--- config.mk ---
export PLATFORM = ihp-sg13g2
export DESIGN_NAME = chip_ring_sequencer
export DESIGN_NICKNAME = d
export VERILOG_FILES = /design/src/rtl/chip_ring_sequencer.sv
export SDC_FILE = /design/constraint.sdc
export NUM_CORES = 1
export LEC_CHECK = 0
export CORE_MARGIN = 20
export CORE_UTILIZATION = 58
export CTS_BUF_LIST = sg13g2_buf_8 sg13g2_buf_16
export DETAILED_ROUTE_END_ITERATION = 7
export DONT_BUFFER_PORTS = 1
export PLACE_DENSITY_LB_ADDON = 0.08
export SLEW_MARGIN = 20
export SYNTH_ARGS = -nofsm -noshare
export SYNTH_HDL_FRONTEND = slang
export SYNTH_SLANG_ARGS = --single-unit
--- constraint.sdc ---
create_clock -name clk -period 2.8 [get_ports clk]
set_input_delay 0.14 -clock clk [delete_from_list [all_inputs] [get_ports clk]]
set_output_delay 0.14 -clock clk [all_outputs]
set_load 0.02 [all_outputs]
--- src/rtl/chip_ring_sequencer.sv ---
// ----------------------------------------------------------------------------
// chip_ring_sequencer
//
// Control-side sequencer for the ChIP ring reactors. On an accepted start it
// latches a ring mask, a per-phase dwell and a pump-stroke count. It then
// services every selected ring in ascending index order:
//   SETUP  (D cycles)    : inlet/outlet valves of the ring open, pump idle
//   PUMP   (3*N*D cycles): valves open, pump walks 110 -> 011 -> 101
//   CLOSE  (D cycles)    : valves closed, pump idle
//   FLUSH  (D cycles)    : flush valve open (only with CHIP_SEQ_FLUSH_EN)
// A one-cycle done pulse follows the last ring.
//
// Optional feature macro: CHIP_SEQ_FLUSH_EN
//   defined   -> FLUSH phase inserted after every CLOSE
//   undefined -> no FLUSH state; o_flush is tied 0
//
// Ports:
//   clk                 system clock
//   rst_n               asynchronous active-low reset
//   i_start             launch pulse, sampled only in IDLE
//   i_abort             synchronous abort, any state (outranks i_start)
//   i_ring_mask[SIZE]   rings to process, latched on accepted start
//   i_dwell[DWELL_W]    cycles per phase (0 behaves as 1)
//   i_strokes[CYC_W]    pump strokes per ring (0 behaves as 1)
//   o_busy              sequence in progress
//   o_done              one-cycle completion pulse
//   o_ctrl_ring_inlet   one-hot inlet valve drive
//   o_ctrl_ring_outlet  one-hot outlet valve drive
//   o_pump[3]           peristaltic valve pattern
//   o_flush             flush valve drive
//   o_cur_ring          index of the ring being serviced
// ----------------------------------------------------------------------------
module chip_ring_sequencer #(
    parameter int SIZE    = 8,
    parameter int DWELL_W = 16,
    parameter int CYC_W   = 8
) (
    input  logic                clk,
    input  logic                rst_n,
    input  logic                i_start,
    input  logic                i_abort,
    input  logic [SIZE-1:0]     i_ring_mask,
    input  logic [DWELL_W-1:0]  i_dwell,
    input  logic [CYC_W-1:0]    i_strokes,
    output logic                o_busy,
    output logic                o_done,
    output logic [SIZE-1:0]     o_ctrl_ring_inlet,
    output logic [SIZE-1:0]     o_ctrl_ring_outlet,
    output logic [2:0]          o_pump,
    output logic                o_flush,
    output logic [((SIZE > 1) ? $clog2(SIZE) : 1)-1:0] o_cur_ring
);

    localparam int RW = (SIZE > 1) ? $clog2(SIZE) : 1;

`ifdef CHIP_SEQ_FLUSH_EN
    typedef enum logic [2:0] {
        S_IDLE, S_SETUP, S_PUMP, S_CLOSE, S_FLUSH, S_DONE
    } state_t;
`else
    typedef enum logic [2:0] {
        S_IDLE, S_SETUP, S_PUMP, S_CLOSE, S_DONE
    } state_t;
`endif

    // Lowest set mask bit at or above 'from'; MSB of the result flags "found".
    function automatic logic [RW:0] f_find(input logic [SIZE-1:0] mask, input int from);
        logic [RW:0] res;
        res = '0;
        for (int i = SIZE - 1; i >= 0; i--) begin
            if (mask[i] && (i >= from)) begin
                res = {1'b1, RW'(i)};
            end
        end
        return res;
    endfunction

    state_t             r_state, w_state;
    logic [RW-1:0]      r_ring, w_ring;
    logic [SIZE-1:0]    r_mask, w_mask;
    logic [DWELL_W-1:0] r_dwell_m1, w_dwell_m1;
    logic [CYC_W-1:0]   r_strokes_m1, w_strokes_m1;
    logic [DWELL_W-1:0] r_dcnt, w_dcnt;
    logic [CYC_W-1:0]   r_scnt, w_scnt;
    logic [1:0]         r_phase, w_phase;

    logic               r_busy, w_busy;
    logic               r_done, w_done;
    logic [SIZE-1:0]    r_valve, w_valve;
    logic [2:0]         r_pump, w_pump;
    logic               r_flush, w_flush;
    logic [RW-1:0]      r_cur, w_cur;

    logic [RW:0]        w_first;
    logic [RW:0]        w_next;
    logic [DWELL_W-1:0] w_in_dwell_m1;
    logic [CYC_W-1:0]   w_in_strokes_m1;

    // Zero-valued dwell/stroke settings are stored as "minus one" = 0, so the
    // counters can load the value directly and count down to zero.
    assign w_in_dwell_m1   = (i_dwell == '0)   ? '0 : i_dwell - DWELL_W'(1);
    assign w_in_strokes_m1 = (i_strokes == '0) ? '0 : i_strokes - CYC_W'(1);

    assign w_first = f_find(i_ring_mask, 0);
    assign w_next  = f_find(r_mask, int'(r_ring) + 1);

    always_comb begin
        w_state      = r_state;
        w_ring       = r_ring;
        w_mask       = r_mask;
        w_dwell_m1   = r_dwell_m1;
        w_strokes_m1 = r_strokes_m1;
        w_dcnt       = r_dcnt;
        w_scnt       = r_scnt;
        w_phase      = r_phase;

        case (r_state)
            S_IDLE: begin
                if (i_start && !i_abort) begin
                    w_mask       = i_ring_mask;
                    w_dwell_m1   = w_in_dwell_m1;
                    w_strokes_m1 = w_in_strokes_m1;
                    w_dcnt       = w_in_dwell_m1;
                    w_ring       = w_first[RW-1:0];
                    w_state      = w_first[RW] ? S_SETUP : S_DONE;
                end
            end
            S_SETUP: begin
                if (r_dcnt == '0) begin
                    w_dcnt  = r_dwell_m1;
                    w_scnt  = r_strokes_m1;
                    w_phase = 2'd0;
                    w_state = S_PUMP;
                end else begin
                    w_dcnt = r_dcnt - DWELL_W'(1);
                end
            end
            S_PUMP: begin
                // Phase advances every D cycles; a stroke ends after phase 2.
                if (r_dcnt == '0) begin
                    w_dcnt = r_dwell_m1;
                    if (r_phase == 2'd2) begin
                        w_phase = 2'd0;
                        if (r_scnt == '0) begin
                            w_state = S_CLOSE;
                        end else begin
                            w_scnt = r_scnt - CYC_W'(1);
                        end
                    end else begin
                        w_phase = r_phase + 2'd1;
                    end
                end else begin
                    w_dcnt = r_dcnt - DWELL_W'(1);
                end
            end
            S_CLOSE: begin
                if (r_dcnt == '0) begin
`ifdef CHIP_SEQ_FLUSH_EN
                    w_dcnt  = r_dwell_m1;
                    w_state = S_FLUSH;
`else
                    if (w_next[RW]) begin
                        w_ring  = w_next[RW-1:0];
                        w_dcnt  = r_dwell_m1;
                        w_state = S_SETUP;
                    end else begin
                        w_state = S_DONE;
                    end
`endif
                end else begin
                    w_dcnt = r_dcnt - DWELL_W'(1);
                end
            end
`ifdef CHIP_SEQ_FLUSH_EN
            S_FLUSH: begin
                if (r_dcnt == '0) begin
                    if (w_next[RW]) begin
                        w_ring  = w_next[RW-1:0];
                        w_dcnt  = r_dwell_m1;
                        w_state = S_SETUP;
                    end else begin
                        w_state = S_DONE;
                    end
                end else begin
                    w_dcnt = r_dcnt - DWELL_W'(1);
                end
            end
`endif
            S_DONE: begin
                w_state = S_IDLE;
            end
            default: begin
                w_state = S_IDLE;
            end
        endcase

        if (i_abort) begin
            w_state = S_IDLE;
        end
    end

    // Outputs are decoded from the next state so the registered copies line
    // up with the state they describe (SETUP visible the cycle after start).
    always_comb begin
        w_busy  = 1'b0;
        w_done  = 1'b0;
        w_valve = '0;
        w_pump  = 3'b000;
        w_flush = 1'b0;
        w_cur   = '0;

        case (w_state)
            S_SETUP: begin
                w_busy  = 1'b1;
                w_valve = SIZE'(1) << w_ring;
                w_cur   = w_ring;
            end
            S_PUMP: begin
                w_busy  = 1'b1;
                w_valve = SIZE'(1) << w_ring;
                w_cur   = w_ring;
                case (w_phase)
                    2'd0:    w_pump = 3'b110;
                    2'd1:    w_pump = 3'b011;
                    2'd2:    w_pump = 3'b101;
                    default: w_pump = 3'b000;
                endcase
            end
            S_CLOSE: begin
                w_busy = 1'b1;
                w_cur  = w_ring;
            end
`ifdef CHIP_SEQ_FLUSH_EN
            S_FLUSH: begin
                w_busy  = 1'b1;
                w_flush = 1'b1;
                w_cur   = w_ring;
            end
`endif
            S_DONE: begin
                w_done = 1'b1;
            end
            default: begin
                w_busy = 1'b0;
            end
        endcase
    end

    always_ff @(posedge clk or negedge rst_n) begin
        if (!rst_n) begin
            r_state      <= S_IDLE;
            r_ring       <= '0;
            r_mask       <= '0;
            r_dwell_m1   <= '0;
            r_strokes_m1 <= '0;
            r_dcnt       <= '0;
            r_scnt       <= '0;
            r_phase      <= 2'd0;
            r_busy       <= 1'b0;
            r_done       <= 1'b0;
            r_valve      <= '0;
            r_pump       <= 3'b000;
            r_flush      <= 1'b0;
            r_cur        <= '0;
        end else begin
            r_state      <= w_state;
            r_ring       <= w_ring;
            r_mask       <= w_mask;
            r_dwell_m1   <= w_dwell_m1;
            r_strokes_m1 <= w_strokes_m1;
            r_dcnt       <= w_dcnt;
            r_scnt       <= w_scnt;
            r_phase      <= w_phase;
            r_busy       <= w_busy;
            r_done       <= w_done;
            r_valve      <= w_valve;
            r_pump       <= w_pump;
            r_flush      <= w_flush;
            r_cur        <= w_cur;
        end
    end

    // Inlet and outlet share one register, so they can never disagree.
    assign o_busy             = r_busy;
    assign o_done             = r_done;
    assign o_ctrl_ring_inlet  = r_valve;
    assign o_ctrl_ring_outlet = r_valve;
    assign o_pump             = r_pump;
    assign o_flush            = r_flush;
    assign o_cur_ring         = r_cur;

endmodule

--- ihp-sg13g2_excerpts/config.mk ---
# Excerpt of ihp-sg13g2/config.mk
# A value set with ?= is a default, which the design's own settings replace.
export DONT_USE_CELLS += \
sg13g2_lgcp_1 \
sg13g2_sighold \
sg13g2_slgcp_1 \
sg13g2_dfrbp_2
export MIN_ROUTING_LAYER    ?= Metal2
export MAX_ROUTING_LAYER    ?= Metal5
--- ihp-sg13g2_excerpts/tech.lef ---
# Excerpt of ihp-sg13g2/lef/sg13g2_tech.lef
LAYER Metal1
  TYPE ROUTING ;
  DIRECTION HORIZONTAL ;
  PITCH 0.42 ;
  WIDTH 0.16 ;
END Metal1
LAYER Metal2
  TYPE ROUTING ;
  DIRECTION VERTICAL ;
  PITCH 0.48 ;
  WIDTH 0.20 ;
END Metal2
LAYER Metal3
  TYPE ROUTING ;
  DIRECTION HORIZONTAL ;
  PITCH 0.42 ;
  WIDTH 0.20 ;
END Metal3
LAYER Metal4
  TYPE ROUTING ;
  DIRECTION VERTICAL ;
  PITCH 0.48 ;
  WIDTH 0.20 ;
END Metal4
LAYER Metal5
  TYPE ROUTING ;
  DIRECTION HORIZONTAL ;
  PITCH 0.42 ;
  WIDTH 0.20 ;
END Metal5
# Excerpt of ihp-sg13g2/lef/sg13g2_stdcell.lef
SITE CoreSite
  CLASS CORE ;
  SIZE 0.48 BY 3.78 ;
END CoreSite
--- ihp-sg13g2_excerpts/setRC.tcl ---
# Excerpt of ihp-sg13g2/setRC.tcl
# Resistance in kohm and capacitance in pF, per um of wire. Final timing uses extracted values instead.
set_layer_rc -layer Metal2 -resistance 2.53519E-03 -capacitance 1.69121E-04
set_layer_rc -layer Metal3 -resistance 1.54329E-03 -capacitance 1.82832E-04
set_layer_rc -layer Metal4 -resistance 6.31424E-04 -capacitance 1.66454E-04
set_layer_rc -layer Metal5 -resistance 6.84051E-04 -capacitance 8.57431E-05
set_wire_rc -signal -resistance 2.07259E-03 -capacitance 1.73072E-04
set_wire_rc -clock -resistance 2.48603E-03 -capacitance 1.44812E-04
--- ihp-sg13g2_excerpts/cells.lib ---
/* An excerpt, not the whole library; the values are those that the flow read. Cells: for some kinds
   of gate, the type with the most total area after synthesis of the first run. Some cells of the
   worst setup path after synthesis of the first run are included. Delay tables are given for some
   arcs of that path, cut to the rows and columns near its slews and loads. Further tables are
   examples, with their first few index points only. Everything else is left out. */
/* ihp-sg13g2/lib/sg13g2_stdcell_typ_1p20V_25C.lib */
library (sg13g2_stdcell_typ_1p20V_25C) {
  delay_model : table_lookup;
  capacitive_load_unit (1,pf);
  leakage_power_unit : "1pW";
  time_unit : "1ns";
  voltage_unit : "1V";
  nom_temperature : 25;
  nom_voltage : 1.2;
  operating_conditions (sg13g2_stdcell_typ_1p20V_25C) {
    process : 1;
    temperature : 25;
    voltage : 1.2;
  }
  lu_table_template (TIMING_DELAY_7x7ds1) {
    variable_1 : input_net_transition;
    variable_2 : total_output_net_capacitance;
  }
  power_lut_template (passive_POWER_7x1ds1) {
    variable_1 : input_transition_time;
  }
  cell (sg13g2_buf_4) {
    area : 14.5152;
    pin (X) {
      direction : "output";
      function : "A";
      timing () {
        related_pin : "A";
        timing_sense : positive_unate;
        timing_type : combinational;
        cell_fall (TIMING_DELAY_7x7ds1) {
          index_1 ("0.0186, 0.0966");
          index_2 ("0.001, 0.0936");
          values ( \
            "0.0624446, 0.126646", \
            "0.0998451, 0.165055" \
          );
        }
      }
    }
    pin (A) {
      direction : "input";
      capacitance : 0.00370215;
      rise_capacitance : 0.0038592;
      fall_capacitance : 0.00354511;
    }
  }
  cell (sg13g2_dfrbpq_1) {
    area : 48.9888;
    cell_leakage_power : 510.516;
    pin (Q) {
      direction : "output";
      function : "IQ";
      timing () {
        related_pin : "CLK";
        timing_sense : non_unate;
        timing_type : rising_edge;
        cell_fall (TIMING_DELAY_7x7ds1) {
          index_1 ("0.0186, 0.0966");
          index_2 ("0.001, 0.0234, 0.039");
          values ( \
            "0.154285, 0.209118, 0.243731", \
            "0.191894, 0.246853, 0.281603" \
          );
        }
      }
    }
    pin (CLK) {
      direction : "input";
      capacitance : 0.00276968;
      rise_capacitance : 0.00296935;
      fall_capacitance : 0.00253673;
      internal_power () {
        rise_power (passive_POWER_7x1ds1) {
          index_1 ("0.0186, 0.0966");
          values ( \
            "0.0110468, 0.0106605" \
          );
        }
      }
    }
    pin (D) {
      direction : "input";
      capacitance : 0.00141962;
      rise_capacitance : 0.00140953;
      fall_capacitance : 0.00142972;
    }
    pin (RESET_B) {
      direction : "input";
      capacitance : 0.00508666;
      rise_capacitance : 0.00509659;
      fall_capacitance : 0.00507838;
    }
    ff (IQ,IQN) {
      clear : "RESET_B'";
      clocked_on : "CLK";
      next_state : "D";
    }
  }
  cell (sg13g2_nand4_1) {
    area : 10.8864;
    pin (Y) {
      direction : "output";
      function : "!(A*B*C*D)";
      timing () {
        related_pin : "D";
        timing_sense : negative_unate;
        timing_type : combinational;
        cell_fall (TIMING_DELAY_7x7ds1) {
          index_1 ("0.0966, 0.174");
          index_2 ("0.001, 0.0234");
          values ( \
            "0.108794, 0.289985", \
            "0.1265, 0.313436" \
          );
        }
      }
    }
    pin (A) {
      direction : "input";
      capacitance : 0.00287103;
      rise_capacitance : 0.00290247;
      fall_capacitance : 0.00283958;
    }
    pin (B) {
      direction : "input";
      capacitance : 0.00301034;
      rise_capacitance : 0.00310698;
      fall_capacitance : 0.00291369;
    }
    pin (C) {
      direction : "input";
      capacitance : 0.00302907;
      rise_capacitance : 0.00313842;
      fall_capacitance : 0.00291972;
    }
    pin (D) {
      direction : "input";
      capacitance : 0.00299934;
      rise_capacitance : 0.00312127;
      fall_capacitance : 0.00287742;
    }
  }
  cell (sg13g2_nor2_1) {
    area : 7.2576;
    cell_leakage_power : 82.9235;
    pin (Y) {
      direction : "output";
      function : "!(A+B)";
    }
    pin (A) {
      direction : "input";
      capacitance : 0.00304068;
      rise_capacitance : 0.00301218;
      fall_capacitance : 0.00306918;
    }
    pin (B) {
      direction : "input";
      capacitance : 0.00291906;
      rise_capacitance : 0.00299277;
      fall_capacitance : 0.00284534;
    }
  }
  cell (sg13g2_nor4_2) {
    area : 21.7728;
    pin (Y) {
      direction : "output";
      function : "!(A+B+C+D)";
      timing () {
        related_pin : "B";
        timing_sense : negative_unate;
        timing_type : combinational;
        cell_rise (TIMING_DELAY_7x7ds1) {
          index_1 ("0.0186, 0.0966");
          index_2 ("0.001, 0.0468, 0.078");
          values ( \
            "0.106402, 0.381209, 0.565723", \
            "0.131772, 0.407908, 0.592791" \
          );
        }
      }
    }
    pin (A) {
      direction : "input";
      capacitance : 0.00575888;
      rise_capacitance : 0.00569235;
      fall_capacitance : 0.0058254;
    }
    pin (B) {
      direction : "input";
      capacitance : 0.00571716;
      rise_capacitance : 0.00569981;
      fall_capacitance : 0.0057345;
    }
    pin (C) {
      direction : "input";
      capacitance : 0.00567206;
      rise_capacitance : 0.00570015;
      fall_capacitance : 0.00564397;
    }
    pin (D) {
      direction : "input";
      capacitance : 0.00553397;
      rise_capacitance : 0.00571868;
      fall_capacitance : 0.00534926;
    }
  }
  cell (sg13g2_o21ai_1) {
    area : 9.072;
    cell_leakage_power : 126.64;
    pin (Y) {
      direction : "output";
      function : "!((A1+A2)*B1)";
      timing () {
        related_pin : "A1";
        timing_sense : negative_unate;
        timing_type : combinational;
        cell_fall (TIMING_DELAY_7x7ds1) {
          index_1 ("0.0186, 0.0966, 0.174");
          index_2 ("0.001, 0.0234");
          values ( \
            "0.0463427, 0.141384", \
            "0.0732122, 0.176555", \
            "0.089886, 0.206298" \
          );
        }
      }
    }
    pin (A1) {
      direction : "input";
      capacitance : 0.00337155;
      rise_capacitance : 0.00346418;
      fall_capacitance : 0.00327892;
    }
    pin (A2) {
      direction : "input";
      capacitance : 0.0033406;
      rise_capacitance : 0.00352754;
      fall_capacitance : 0.00315366;
    }
    pin (B1) {
      direction : "input";
      capacitance : 0.00320963;
      rise_capacitance : 0.00329962;
      fall_capacitance : 0.00311964;
    }
  }
  cell (sg13g2_or4_1) {
    area : 14.5152;
    pin (X) {
      direction : "output";
      function : "(A+B+C+D)";
      timing () {
        related_pin : "C";
        timing_sense : positive_unate;
        timing_type : combinational;
        cell_fall (TIMING_DELAY_7x7ds1) {
          index_1 ("0.0186, 0.0966, 0.174");
          index_2 ("0.001, 0.0234, 0.039");
          values ( \
            "0.166238, 0.252877, 0.294672", \
            "0.191865, 0.279143, 0.320768", \
            "0.213231, 0.301363, 0.343039" \
          );
        }
      }
    }
    pin (A) {
      direction : "input";
      capacitance : 0.00258785;
      rise_capacitance : 0.00260102;
      fall_capacitance : 0.00257468;
    }
    pin (B) {
      direction : "input";
      capacitance : 0.00249715;
      rise_capacitance : 0.00253225;
      fall_capacitance : 0.00246206;
    }
    pin (C) {
      direction : "input";
      capacitance : 0.00246439;
      rise_capacitance : 0.00251537;
      fall_capacitance : 0.00241342;
    }
    pin (D) {
      direction : "input";
      capacitance : 0.00238229;
      rise_capacitance : 0.00248657;
      fall_capacitance : 0.00227801;
    }
  }
}
* Word level (Yosys, flattened, before mapping)
Index checks and enable logic that the tools add are counted.
** Storage, ports and cells
- Word-level logic and storage cells :: 120
- Register bits :: 80
- Latch bits :: 0
- Input port bits :: 36
- Memories kept :: 0
- Output and inout port bits :: 25
- Bits in read-only memories :: 0
- Memory bits (writable) :: 0
** Cells by class
- Bitwise gates (word level) :: 0
- $add $sub $neg :: 6
- Reductions and logical operators :: 24
- Shift operators :: 1
- Magnitude comparators :: 8
- Mux-type cells :: 52
- Multipliers :: 0
- Eq/ne operators :: 16
- Divide/modulo/power cells :: 0
** Operator list (count)
- 16-bit two-way mux :: 5
- 4-bit two-way mux :: 16
- 8-bit two-way mux :: 6
- 16-bit case mux with 3 select lines :: 1
- 3-bit two-way mux :: 14
- 16-bit logical NOT :: 2
- 16-bit by 1-bit subtractor with 16-bit output, second input constant :: 2
- 3-bit by 4-bit >= comparator with 1-bit output, first input constant :: 4
- 8-bit logical NOT :: 2
- 8-bit case mux with 2 select lines :: 1
- 8-bit by 1-bit subtractor with 8-bit output, second input constant :: 2
- 3-bit by 2-bit == test with 1-bit output, second input constant :: 4
- 3-bit case mux with 4 select lines :: 1
- 2-bit inequality test, second input constant :: 5
- 1-bit logical AND :: 9
- 3-bit case mux with 3 select lines :: 1
- 1-bit by 4-bit >= comparator with 1-bit output, first input constant :: 2
- 2-bit by 4-bit >= comparator with 1-bit output, first input constant :: 2
- 1-bit by 3-bit << shifter with 8-bit output, first input constant :: 1
- 3-bit by 1-bit == test with 1-bit output, second input constant :: 2
- 2-bit two-way mux :: 3
- 3-bit case mux with 2 select lines :: 1
- 5-bit AND reduction :: 1
- 3-bit by 1-bit adder with 4-bit output, second input constant :: 1
- 16 further kinds :: 19

* Logic depth before layout (Yosys ltp)
Gate-level depths: netlist of the first run.
- Depth after elaboration :: 18
- Gate-level depth with buffers :: 10
- Mapped depth without buffers :: 7

* Worst setup path after synthesis of the first run
Ideal clock, no wire load.
- Path kind :: register -> register
- From :: register r_dcnt[0]
- To :: register r_dcnt[1]
- Buffers on the path :: 3
- Data arrival time :: 1.339 ns
- Library setup time :: 0.129 ns
- Stages on the path, launching flop included :: 11
- Setup slack :: 1.332 ns
- Cells stage by stage :: dfrbpq_1 nor4_2 nand4_1 buf_4 or4_1 or3_1 nand3b_1 buf_2 buf_2 o21ai_1 o21ai_1
** Between the ends
- Longest elaborated chain between the ends :: 3
** Ends and longest elaborated chain
- from (decl) :: line 83 : logic [DWELL_W-1:0] r_dcnt, w_dcnt;
- from (signal assigned) :: line 271 : r_dcnt <= w_dcnt;
- 16-bit by 1-bit subtractor with 16-bit output or 16-bit logical NOT (tied branches)
- 16-bit two-way mux (tied with other cells) :: line 129, 140
- 16-bit case mux with 3 select lines or 3-bit AND reduction (tied branches)
Parallel ways exist; a longest one is shown, timed or not.
A chain may end at the register's enable or synchronous reset.

* Worst setup path after layout of the first run
- From :: register r_dcnt[0]
- To :: register r_dcnt[12]
Same word-level chain as after synthesis.

* Cells and area after synthesis of the first run, for the excerpt's cell types
** Instances and area
- dfrbpq_1 :: count 78, area 3821.1 um^2
- o21ai_1 :: count 91, area 825.6 um^2
- nor2_1 :: count 59, area 428.2 um^2
- nor4_2 :: count 2, area 43.5 um^2
- nand4_1 :: count 3, area 32.7 um^2
- buf_4 :: count 2, area 29.0 um^2
- or4_1 :: count 2, area 29.0 um^2
- types not in the excerpt (25) :: count 317, area 2933.2 um^2
- all cells :: count 554, area 8142.3 um^2

* Slew, load and delay along the worst setup path after synthesis of the first run
Ideal clock, no wire load.
** Launch
- Path kind :: register -> register
- Launch clock arrival :: 0.0000 ns
** Arcs
- dfrbpq_1 :: timing arc CLK to Q, edges rise to fall, input transition 0.0000 ns, fanout 6, load capacitance 0.0192 pF, arc delay 0.1899 ns, arrival at the output 0.1899 ns
- nor4_2 :: timing arc B to Y, edges fall to rise, input transition 0.0668 ns, fanout 4, load capacitance 0.0120 pF, arc delay 0.1886 ns, arrival at the output 0.3785 ns
- nand4_1 :: timing arc D to Y, edges rise to fall, input transition 0.1645 ns, fanout 1, load capacitance 0.0036 pF, arc delay 0.1455 ns, arrival at the output 0.5240 ns
- buf_4 :: timing arc A to X, edges fall to fall, input transition 0.0851 ns, fanout 7, load capacitance 0.0217 pF, arc delay 0.1089 ns, arrival at the output 0.6328 ns
- or4_1 :: timing arc C to X, edges fall to fall, input transition 0.0335 ns, fanout 3, load capacitance 0.0083 pF, arc delay 0.1995 ns, arrival at the output 0.8324 ns
- or3_1 :: timing arc C to X, edges fall to fall, input transition 0.0597 ns, fanout 3, load capacitance 0.0082 pF, arc delay 0.1519 ns, arrival at the output 0.9843 ns
- nand3b_1 :: timing arc B to Y, edges fall to rise, input transition 0.0501 ns, fanout 1, load capacitance 0.0027 pF, arc delay 0.0456 ns, arrival at the output 1.0300 ns
- buf_2 :: timing arc A to X, edges rise to rise, input transition 0.0365 ns, fanout 4, load capacitance 0.0110 pF, arc delay 0.0800 ns, arrival at the output 1.1099 ns
- buf_2 :: timing arc A to X, edges rise to rise, input transition 0.0350 ns, fanout 10, load capacitance 0.0346 pF, arc delay 0.1156 ns, arrival at the output 1.2256 ns
- o21ai_1 :: timing arc A1 to Y, edges rise to fall, input transition 0.0807 ns, fanout 1, load capacitance 0.0031 pF, arc delay 0.0774 ns, arrival at the output 1.3029 ns
- o21ai_1 :: timing arc B1 to Y, edges fall to rise, input transition 0.0449 ns, fanout 1, load capacitance 0.0014 pF, arc delay 0.0358 ns, arrival at the output 1.3387 ns
** End of the path
- Data arrival time :: 1.3387 ns
- Required time :: 2.6710 ns
- Setup slack :: 1.3323 ns

==> summary.md, run 1 <==
| Metric | Value |
|---|---|
| Status | `finished, violations left` |
| Violations in the final reports | `hold timing, fanout limit` |
| Clock sinks | `78` |
| Number of global-route vias before repair | `3,828` |
| Critical path class | `reg -> reg` |
| Routed wire length | `around 14,000 microns` |
| Total die area | `0.0251 sq mm` |
| Unique masters post-synth | `32` |
| Reg clk slew, reported paths | `0.03 ns` |
| Clk root buf | `buf_8` |
| CTS Buf Count | `17` |
| Iteration-0 DRC Markers | `about 210` |
| IO buf count | `0` |
| Synth top area share | `0.469` |
| FP Rows | `30` |
| Final Core Density | `0.675` |
| Fin area | `0.00904 sq mm` |
| Clk buf depth | `2` |
| Clk_skew | `0.00517 ns` |
| First-pass GRT wire length | `between 20,000 and 25,000 microns` |
| Sequential-to-total area share from yosys stat | `0.469` |
| Layout Nets | `609` |
| Metal3 routed WL | `6200 microns` |
| Metal2 wire length | `about 7600 microns` |
| Max cap viols | `0` |
| Setup crit end kind | `flop` |
| Least-Margin Pin Slew | `0.378 ns` |
| Initial core utilization | `0.608` |
| Top cells by count, synth | `o21ai_1, dfrbpq_1, nor2_1` |
| Die width | `roughly 160 microns` |
| Net Count, Synth | `590` |
| Minimum clock period | `~2.1 ns` |
| CTS HTree Levels | `4` |
| Avg Cell Area, Syn | `14.7 sq um` |
| Gpl congestion | `0.526` |
| Max-fanout violation count | `1` |
| Critical path, cell by cell | `nor4_2, nand4_1, or4_1, or3_1, nand3b_1, buf_1, buf_1, o21ai_1, o21ai_1` |
| # Taps | `0` |
| Resize count post-CTS | `0` |
| Overflow left after global routing | `0` |
| Largest cells by area after synthesis | `dfrbpq_1, o21ai_1, nor2_1, nand2_1, a21oi_1` |
| Worst slew margin | `0.849` |
| CP Data Arrival Time | `roughly 2.2 ns` |
| CTS tree | `done` |
| Top FF cell, synth | `dfrbpq_1` |
| Postcts setup bufs | `0` |
| Drt wl/cell | `approximately 25 microns` |
| Area grow syn2layout | `11.0%` |
| Most frequent cell after synthesis | `o21ai_1` |
| Yosys warnings | `1` |
| N_diodes | `0` |
| Max frequency | `486 MHz` |
| Pre-CTS WS | `0.790 ns` |
| PnR worst setup slack | `0.741 ns` |
| Setup TNS | `0 ns` |
| Pleak | `between 300 and 400 nW` |
| #FFs+latches synth | `78` |
| Die height | `between 150 and 200 microns` |
| Synthesized area | `0.00814 sq mm` |
| Critical Path Fanout Max | `8` |
| DR pass1 iterations | `4` |
| Slew Limit Fails | `0` |
| GRT Total Usage | `0.0776` |
| Worst path slowest cell | `nand4_1` |
| Core Footprint | `0.0134 sq mm` |
| Total number of vias | `approximately 3,900` |
| Largest net degree at the start of global routing | `73` |
| Hold Vio Cnt, Final | `70` |
| DRC Markers | `0` |
| Final HPWL from detailed placement | `10,200 microns` |
| I/O Pins | `61` |
| Crit path required time | `2.95 ns` |
| Placed Area | `about 0.008 sq mm` |
| Filler cell count | `645` |
| Worst skew pair latency | `just under 0.3 ns` |
| Final antenna-violating net count | `0` |
| Worst Hold Class | `in -> async` |
| PD cells | `361 mW/mm^2` |
| # setup viols final | `0` |
| Largest area contributor in the netlist | `dfrbpq_1` |
| Maximum vdd drop | `approximately 3.5 mV` |
| Post-Synthesis Cells | `554` |
| RSZ-0062 raised after global routing | `false` |
| CP startpoint kind | `flop` |
| Period utilisation layout | `0.735` |
| Share of cells above drive strength 1 | `0.0401` |
| Initial antenna violation count | `0` |
| Routed wl Metal4 | `479 microns` |
| Max stage delay on crit path | `0.39 ns` |
| Via density | `6.72` |
| Hold WS | `-0.0342 ns` |
==> area by class of cell <==
class | count | area [sq um] | share of cell area
Tie cell | 1 | 7.26 | 0.000803
Multi-Input combinational cell | 403 | 3820 | 0.422
Inverter | 31 | 171 | 0.0189
Sequential cell | 78 | 3820 | 0.423
Timing Repair Buffer | 41 | 461 | 0.0510
Clock inverter | 2 | 10.9 | 0.00120
Clock buffer | 17 | 749 | 0.0829
==> power breakdown <==
| part | internal [mW] | switching [mW] |
|---|---|---|
| Combinational | 0.134 | 0.166 |
| Clock | 0.855 | 0.353 |
| Sequential | 1.68 | 0.0753 |
==> what timing repair did <==
item | in CTS | in global routing
setup endpoints to repair | 0 | 0
hold buffers | 18 | 0
hold endpoints to repair | 25 | 0
==> metal layers <==
metal   GRT usage  up-vias  part of all wire
Metal5          0        -           0.00042
Metal4    0.00161        3             0.033
Metal3      0.122       94              0.43
Metal2      0.195     1775              0.53
Metal1          -     1980                 -
==> final timing paths <==
kind                                              from                          end  slack, ns  cells past startpoint
min in group clk                          i_strokes[6]  r_strokes_m1[6]$_DFFE_PN0P_       0.02                      3
min reg2reg                r_strokes_m1[7]$_DFFE_PN0P_  r_strokes_m1[7]$_DFFE_PN0P_       0.28                      2
min                                              rst_n    r_dwell_m1[1]$_DFFE_PN0P_      -0.03                      0
max in group asynchronous                        rst_n   r_dwell_m1[14]$_DFFE_PN0P_       2.31                      1
max reg2reg                      r_dcnt[0]$_DFFE_PN0P_       r_dcnt[12]$_DFFE_PN0P_       0.74                      9
max                              r_dcnt[0]$_DFFE_PN0P_       r_dcnt[12]$_DFFE_PN0P_       0.74                      9
==> cell usage in the layout, fill, tap and decap left out, types with 8 or more instances in the layout <==
| cell | n |
|---|---|
| nor3_1 | 24 |
| nor2_1 | 59 |
| xnor2_1 | 9 |
| a22oi_1 | 19 |
| a21oi_1 | 36 |
| inv_1 | 32 |
| or2_1 | 8 |
| mux2_1 | 11 |
| dfrbpq_1 | 78 |
| buf_1 | 23 |
| nand2b_1 | 15 |
| nand3_1 | 11 |
| dlygate4sd3_1 | 18 |
| nor2b_1 | 19 |
| buf_16 | 16 |
| o21ai_1 | 91 |
| and2_1 | 17 |
| nand2_1 | 46 |
==> kinds of logic (layout without fill, tap and decap cells) <==
family,Yosys count,count (layout),synth area share
AOI/OAI and AO/OA,156,156,0.184
and+or+nand+nor,221,221,0.234
xor gates and xnor gates,15,15,0.0267
DFF,78,78,0.469
muxes,11,11,0.0245
buffers and inverters,72,91,0.0613
other,1,1,0.000891
==> metrics by stage <==
| step | power, mW | std cells | hold WS (ns) |
|---|---|---|---|
| 6_report | 3.27 | 573 | -0.0342 |
| 3_3_place_gp | 2.04 | 536 | 0.203 |
| 3_5_place_dp | 2.05 | 536 | 0.204 |
| 4_1_cts | 3.28 | 573 | 0.00216 |
| 2_1_floorplan | 1.98 | 554 | 0.221 |
| 5_1_grt | 3.38 | 573 | 0.0105 |
==> critical path: cells and delay by family, from the launching register on <==
kind | cells | cell delay, ns
compound gates | 2 | 0.16
buf+inv | 2 | 0.36
flops | 1 | 0.22
simple gates | 5 | 1.19
==> sequential cells by signal (all words and copies together), names as in the netlist <==
| register | cells |
|---|---|
| r_strokes_m1 | 8 |
| r_dcnt | 16 |
| o_pump | 3 |
| r_phase | 2 |
| o_cur_ring | 3 |
| o_done | 1 |
| r_state | 2 |
| r_ring | 3 |
| r_mask | 7 |
| o_busy | 1 |
| r_dwell_m1 | 16 |
| o_ctrl_ring_inlet | 8 |
| r_scnt | 8 |
No activity file was read; power rests on OpenSTA's default activity.
==> run 2, diff against run 1 <==
--- a/config.mk
+++ b/config.mk
@@ -6,7 +6,7 @@
 export NUM_CORES = 1
 export LEC_CHECK = 0
 export CORE_MARGIN = 20
-export CORE_UTILIZATION = 58
+export CORE_UTILIZATION = 57
 export CTS_BUF_LIST = sg13g2_buf_8 sg13g2_buf_16
 export DETAILED_ROUTE_END_ITERATION = 7
 export DONT_BUFFER_PORTS = 1
==> constraint.sdc (replaced) <==
create_clock -name clk -period 1.69 [get_ports clk]
set_input_delay 0.0845 -clock clk [delete_from_list [all_inputs] [get_ports clk]]
set_output_delay 0.0845 -clock clk [all_outputs]
set_load 0.02 [all_outputs]
==> summary.md, run 2 (synthesis gave the netlist of run 1 again) <==
| Metric | Value |
|---|---|
| # setup viols final | `0` |
| N_diodes | `0` |
| First-pass GRT wire length | `between 20,000 and 25,000 microns` |
| Clock power frac | `0.366` |
| CTS tree | `done` |
| Die width | `approximately 160 microns` |
| Fin area | `between 0.009 and 0.01 sq mm` |
| Net Switching | `1.04 mW` |
| Least-Margin Pin Slew | `0.512 ns` |
| Hold endpoint | `r_dwell_m1[1]$_DFFE_PN0P_` |
| Worst slew margin | `0.796` |
| Minimum clock period | `1.60 ns` |
| CP startpoint | `r_dcnt[5]$_DFFE_PN0P_` |
| PnR worst setup slack | `0.0924 ns` |
| Critical Path Fanout Max | `6` |
| Final antenna-violating net count | `0` |
| Period utilisation layout | `0.945` |
| Crit path required time | `between 1.5 and 2 ns` |
| Layout Nets | `roughly 650` |
| Largest registers | `r_dcnt x16, r_dwell_m1 x16` |
| Max cap viols | `0` |
| Maximum vdd drop | `approximately 5.5 mV` |
| Core Footprint | `0.0135 sq mm` |
| Hold WS | `between 0.01 and 0.015 ns` |
| Register Area | `0.00382 sq mm` |
| Die height | `160 microns` |
| Clk buf depth | `2` |
| Hold Vio Cnt, Final | `0` |
| Pre-CTS WS | `0.0334 ns` |
| CTS Buf Count | `17` |
| Worst skew pair latency | `0.30 ns` |
| Tot Pwr | `5.50 mW` |
| Max-fanout violation count | `3` |
| CTS HTree Levels | `4` |
| Max frequency | `626 MHz` |
| Routed wire length | `15,200 microns` |
| Hold Path Cell Cnt | `3` |
| Pleak | `322 nW` |
| Total number of vias | `4,003` |
| Total die area | `around 0.025 sq mm` |
| Pint | `about 4.5 mW` |
| Via density | `around 6.6` |
| Initial core utilization | `0.603` |
| GRT Total Usage | `0.0787` |
| Slew Limit Fails | `0` |
| Setup crit end kind | `flop` |
| Comb pwr share | `0.106` |
| Critical path class | `reg -> reg` |
| I/O Pins | `61` |
| RR Endpoint | `o_cur_ring[1]$_DFF_PN0_` |
| R2r setup slk | `0.09 ns` |
| Critical path, cell by cell | `nor3_1, nand4_1, buf_2, nor2_2, buf_1, mux2_1, o21ai_1, buf_2, buf_1, and2_1` |
| Largest net degree at the start of global routing | `79` |
| CP Data Arrival Time | `around 1.8 ns` |
| CP bufs+invs | `4` |
| Filler cell count | `around 600` |
| Number of global-route vias before repair | `between 3,000 and 4,000` |
| Status | `finished, violations left` |
| CP top delay family | `simple AND/OR/NAND/NOR gates` |
| Origin of the critical flop-to-flop path | `r_dcnt[5]$_DFFE_PN0P_` |
| Commonest non-fill, non-tap cells in the layout | `o21ai_1, dfrbpq_1, nor2_1` |
| FP Rows | `30` |
| Share of cells above drive strength 1 | `0.0606` |
| Final HPWL from detailed placement | `10,600 microns` |
| Gpl congestion | `0.530` |
| Sw frac | `0.189` |
| Placed Area | `0.00811 sq mm` |
| Drt wl/cell | `24.9 microns` |
| Sequential share of power | `0.529` |
| HP Start | `i_dwell[1]` |
| Reg clk slew, reported paths | `0.03 ns` |
| PD cells | `approximately 580 mW/mm^2` |
| Violations in the final reports | `fanout limit` |
| Iteration-0 DRC Markers | `250` |
| DR pass1 iterations | `4` |
| DRC Markers | `0` |
| CP startpoint kind | `flop` |
| Clk_skew | `about 0.012 ns` |
| Clock sinks | `78` |
| Worst Reg-to-Reg Cells | `10` |
| Overflow left after global routing | `0` |
| Max stage delay on crit path | `around 0.2 ns` |
| Worst path slowest cell | `dfrbpq_1` |
| Clk root buf | `buf_8` |
| IO buf count | `0` |
| Area of the multi-input gates | `~0.0038 sq mm` |
| Worst Hold Class | `in -> reg` |
| Area grow syn2layout | `16.1%` |
| Initial antenna violation count | `0` |
| # Taps | `0` |
| Most common cell after layout, fill and taps aside | `o21ai_1` |
[run 2: how the worst max path moves through the flow]
stage | to | cells past startpoint
5_1_grt | r_dcnt[4]$_DFFE_PN0P_ | 9
4_1_cts | o_ctrl_ring_inlet[2]$_DFF_PN0_ | 8
2_1_floorplan | r_dcnt[1]$_DFFE_PN0P_ | 10
3_5_place_dp | o_ctrl_ring_inlet[2]$_DFF_PN0_ | 8
3_3_place_gp | o_ctrl_ring_inlet[2]$_DFF_PN0_ | 8
6_report | o_cur_ring[1]$_DFF_PN0_ | 10
[run 2: power groups by stage]
stage / sequential (mW) / clock [mW] / combinational (mW)
3_5_place_dp: 2.93 / 0 / 0.484
4_1_cts: 2.91 / 2.04 / 0.526
6_report: 2.91 / 2.01 / 0.582
5_1_grt: 2.93 / 2.10 / 0.647
2_1_floorplan: 2.88 / 0 / 0.399
3_3_place_gp: 2.92 / 0 / 0.477
[run 2: cell type report]
class	count	area share
Multi-Input combinational cell	403	0.405
Inverter	31	0.0180
Sequential cell	78	0.404
Clock buffer	17	0.0793
Tie cell	1	0.000768
Timing Repair Buffer	79	0.0919
Clock inverter	2	0.00115
[run 2: stage by stage]
step                      std cells  utilization  TNS (ns)
after floorplan                 554            -         0
after global placement          553        0.601         0
after detailed placement        553        0.601         0
after CTS                       595        0.685         0
after global routing            611        0.700   -0.0147
final                           611        0.700         0
[run 2: repair_timing]
action | CTS | global route
endpoints found under the hold margin | 113 | 16
setup buffers | 0 | 13
endpoints found under the setup margin | 0 | 24
hold buffers | 23 | 3
resized for setup | 0 | 10
[run 2: worst reg2reg max path: cells and delay by family, from the launching register on]
family          cells  stage delay (ns)
compound gates      1             0.09
flops               1             0.20
mux                 1             0.16
simple gates        4             0.56
buf+inv             4             0.47
[run 2: layer usage]
metal,vias to the layer above,wire length [microns],global-route usage
Metal1,2061,-,-
Metal5,-,0,0
Metal4,0,635,0
Metal3,100,6720,0.122
Metal2,1842,7840,0.202
==> run 3, diff against run 2 <==
--- a/config.mk
+++ b/config.mk
@@ -5,7 +5,7 @@
 export SDC_FILE = /design/constraint.sdc
 export NUM_CORES = 1
 export LEC_CHECK = 0
-export CORE_MARGIN = 20
+export CORE_MARGIN = 24
 export CORE_UTILIZATION = 57
 export CTS_BUF_LIST = sg13g2_buf_8 sg13g2_buf_16
 export DETAILED_ROUTE_END_ITERATION = 7
==> summary.md, run 3 (synthesis gave the netlist of run 1 again) <==
| Metric | Value |
|---|---|
| Total die area | `0.0281 sq mm` |
| Area of the multi-input gates | `0.00386 sq mm` |
| Pint | `4.47 mW` |
| Fin area | `0.00957 sq mm` |
| Largest registers | `r_dcnt x16, r_dwell_m1 x16` |
| Maximum vdd drop | `9.68 mV` |
| DRC Markers | `0` |
| Largest net degree at the start of global routing | `79` |
| Placed Area | `between 0.008 and 0.009 sq mm` |
| CP bufs+invs | `3` |
| Critical path, cell by cell | `nor4_2, nand4_1, buf_2, nor2_2, buf_8, a21oi_2, o21ai_1, nand3_1, buf_2, nor3_1` |
| CTS Buf Count | `17` |
| Max cap viols | `0` |
| Clk_skew | `0.00440 ns` |
| Overflow left after global routing | `0` |
| Most frequent CP cell | `buf_2` |
| Minimum clock period | `1.59 ns` |
| Routed wire length | `15,700 microns` |
| Final antenna-violating net count | `0` |
| Iteration-0 DRC Markers | `between 200 and 250` |
| GRT Total Usage | `0.0751` |
| Max frequency | `approximately 630 MHz` |
| Crit path required time | `1.85 ns` |
| Setup TNS | `0 ns` |
| Worst Hold Class | `in -> async` |
| Filler cell count | `644` |
| Sw frac | `0.190` |
| Commonest non-fill, non-tap cells in the layout | `o21ai_1, dfrbpq_1, nor2_1` |
| Least-Margin Pin Slew | `0.790 ns` |
| Via density | `6.59` |
| Final HPWL from detailed placement | `between 10,000 and 15,000 microns` |
| Reg clk slew, reported paths | `0.03 ns` |
| Share of cells above drive strength 1 | `0.0614` |
| Slew Limit Fails | `0` |
| Total number of vias | `4,082` |
| CP Data Arrival Time | `around 1.7 ns` |
| Period utilisation layout | `0.941` |
| FP Rows | `30` |
| I/O Pins | `just over 60` |
| CTS tree | `done` |
| Pleak | `314 nW` |
| Die width | `168 microns` |
| Drt wl/cell | `between 20 and 30 microns` |
| CP top delay family | `simple AND/OR/NAND/NOR gates` |
| Layout Nets | `655` |
| N_diodes | `0` |
| Worst slew margin | `0.685` |
| Register Area | `approximately 0.0038 sq mm` |
| # Taps | `0` |
| Worst skew pair latency | `0.29 ns` |
| Hold Vio Cnt, Final | `0` |
| First-pass GRT wire length | `24,900 microns` |
| PD cells | `between 500 and 600 mW/mm^2` |
| Max-fanout violation count | `4` |
| CP startpoint kind | `flop` |
| Gpl congestion | `0.501` |
| Clk buf depth | `2` |
| DR pass1 iterations | `4` |
| Number of global-route vias before repair | `4,013` |
| CTS HTree Levels | `4` |
| Initial antenna violation count | `0` |
| Violations in the final reports | `fanout limit` |
| Clock sinks | `78` |
| IO buf count | `0` |
| Hold WS | `0.0119 ns` |
| Net Switching | `1.05 mW` |
| Setup crit end kind | `flop` |
| Most common cell after layout, fill and taps aside | `o21ai_1` |
| Sequential share of power | `0.528` |
| Die height | `168 microns` |
| Max stage delay on crit path | `approximately 0.21 ns` |
| Core Footprint | `0.0136 sq mm` |
| Clock power frac | `0.365` |
| Clk root buf | `buf_8` |
| Critical Path Fanout Max | `5` |
| # setup viols final | `0` |
| Initial core utilization | `0.601` |
| Status | `finished, violations left` |
| Worst path slowest cell | `dfrbpq_1` |
| Critical path class | `reg -> reg` |
| Area grow syn2layout | `17.6%` |
| Comb pwr share | `0.107` |
==> run 3: final timing paths <==
kind,from,cells past startpoint,end,slack [ns]
max,r_dcnt[1]$_DFFE_PN0P_,10,o_ctrl_ring_inlet[5]$_DFF_PN0_,0.10
min,rst_n,1,r_strokes_m1[1]$_DFFE_PN0P_,0.01
max reg2reg,r_dcnt[1]$_DFFE_PN0P_,10,o_ctrl_ring_inlet[5]$_DFF_PN0_,0.10
min reg2reg,r_strokes_m1[7]$_DFFE_PN0P_,2,r_strokes_m1[7]$_DFFE_PN0P_,0.28
max in group asynchronous,rst_n,1,r_phase[1]$_DFF_PN0_,0.68
min in group clk,i_dwell[5],3,r_dwell_m1[5]$_DFFE_PN0P_,0.01
==> run 3: per-stage QoR <==
step / worst slack (ns) / cells / utilization / total power, mW
3_3_place_gp: 0.112 / 557 / 0.601 / 3.39
2_1_floorplan: 0.222 / 554 / - / 3.28
6_report: 0.100 / 619 / 0.706 / 5.52
5_1_grt: -0.0228 / 619 / 0.706 / 5.71
4_1_cts: 0.0242 / 602 / 0.688 / 5.48
3_5_place_dp: 0.0115 / 557 / 0.601 / 3.41
==> run 3: worst reg2reg max path, stage by stage (launching register included) <==
cell and delay [ns]:
dfrbpq_1 0.21, nor4_2 0.17, nand4_1 0.19, buf_2 0.14, nor2_2 0.09, buf_8 0.10, a21oi_2 0.05, o21ai_1 0.17
nand3_1 0.14, buf_2 0.12, nor3_1 0.09
==> run 3: final cells by class <==
class	count	area share
timing repair buffer	87	0.0997
sequential	78	0.399
inverter	31	0.0178
tie	1	0.000758
multi-input combinational	403	0.403
clock buffer	17	0.0783
clock inverter	2	0.00114
==> run 3: layer usage <==
layer	track usage	vias to the layer above	routed length, microns
Metal5	0	-	0
Metal4	0.000792	0	571
Metal3	0.118	106	6820
Metal2	0.189	1903	8300
Metal1	-	2073	-
==> run 3: repair_timing <==
action,4_1_cts,5_1_grt
hold endpoints to repair,111,13
setup buffers,1,14
pin swaps,1,8
hold buffers,25,3
endpoints found under the setup margin,1,26
gates resized for setup,0,11
==> run 3: power by group through the flow <==
stage	Clock (mW)	Combinational (mW)	Sequential (mW)
6_report	2.01	0.588	2.92
5_1_grt	2.11	0.660	2.94
4_1_cts	2.04	0.528	2.91
3_5_place_dp	0	0.482	2.93
3_3_place_gp	0	0.472	2.92
2_1_floorplan	0	0.399	2.88
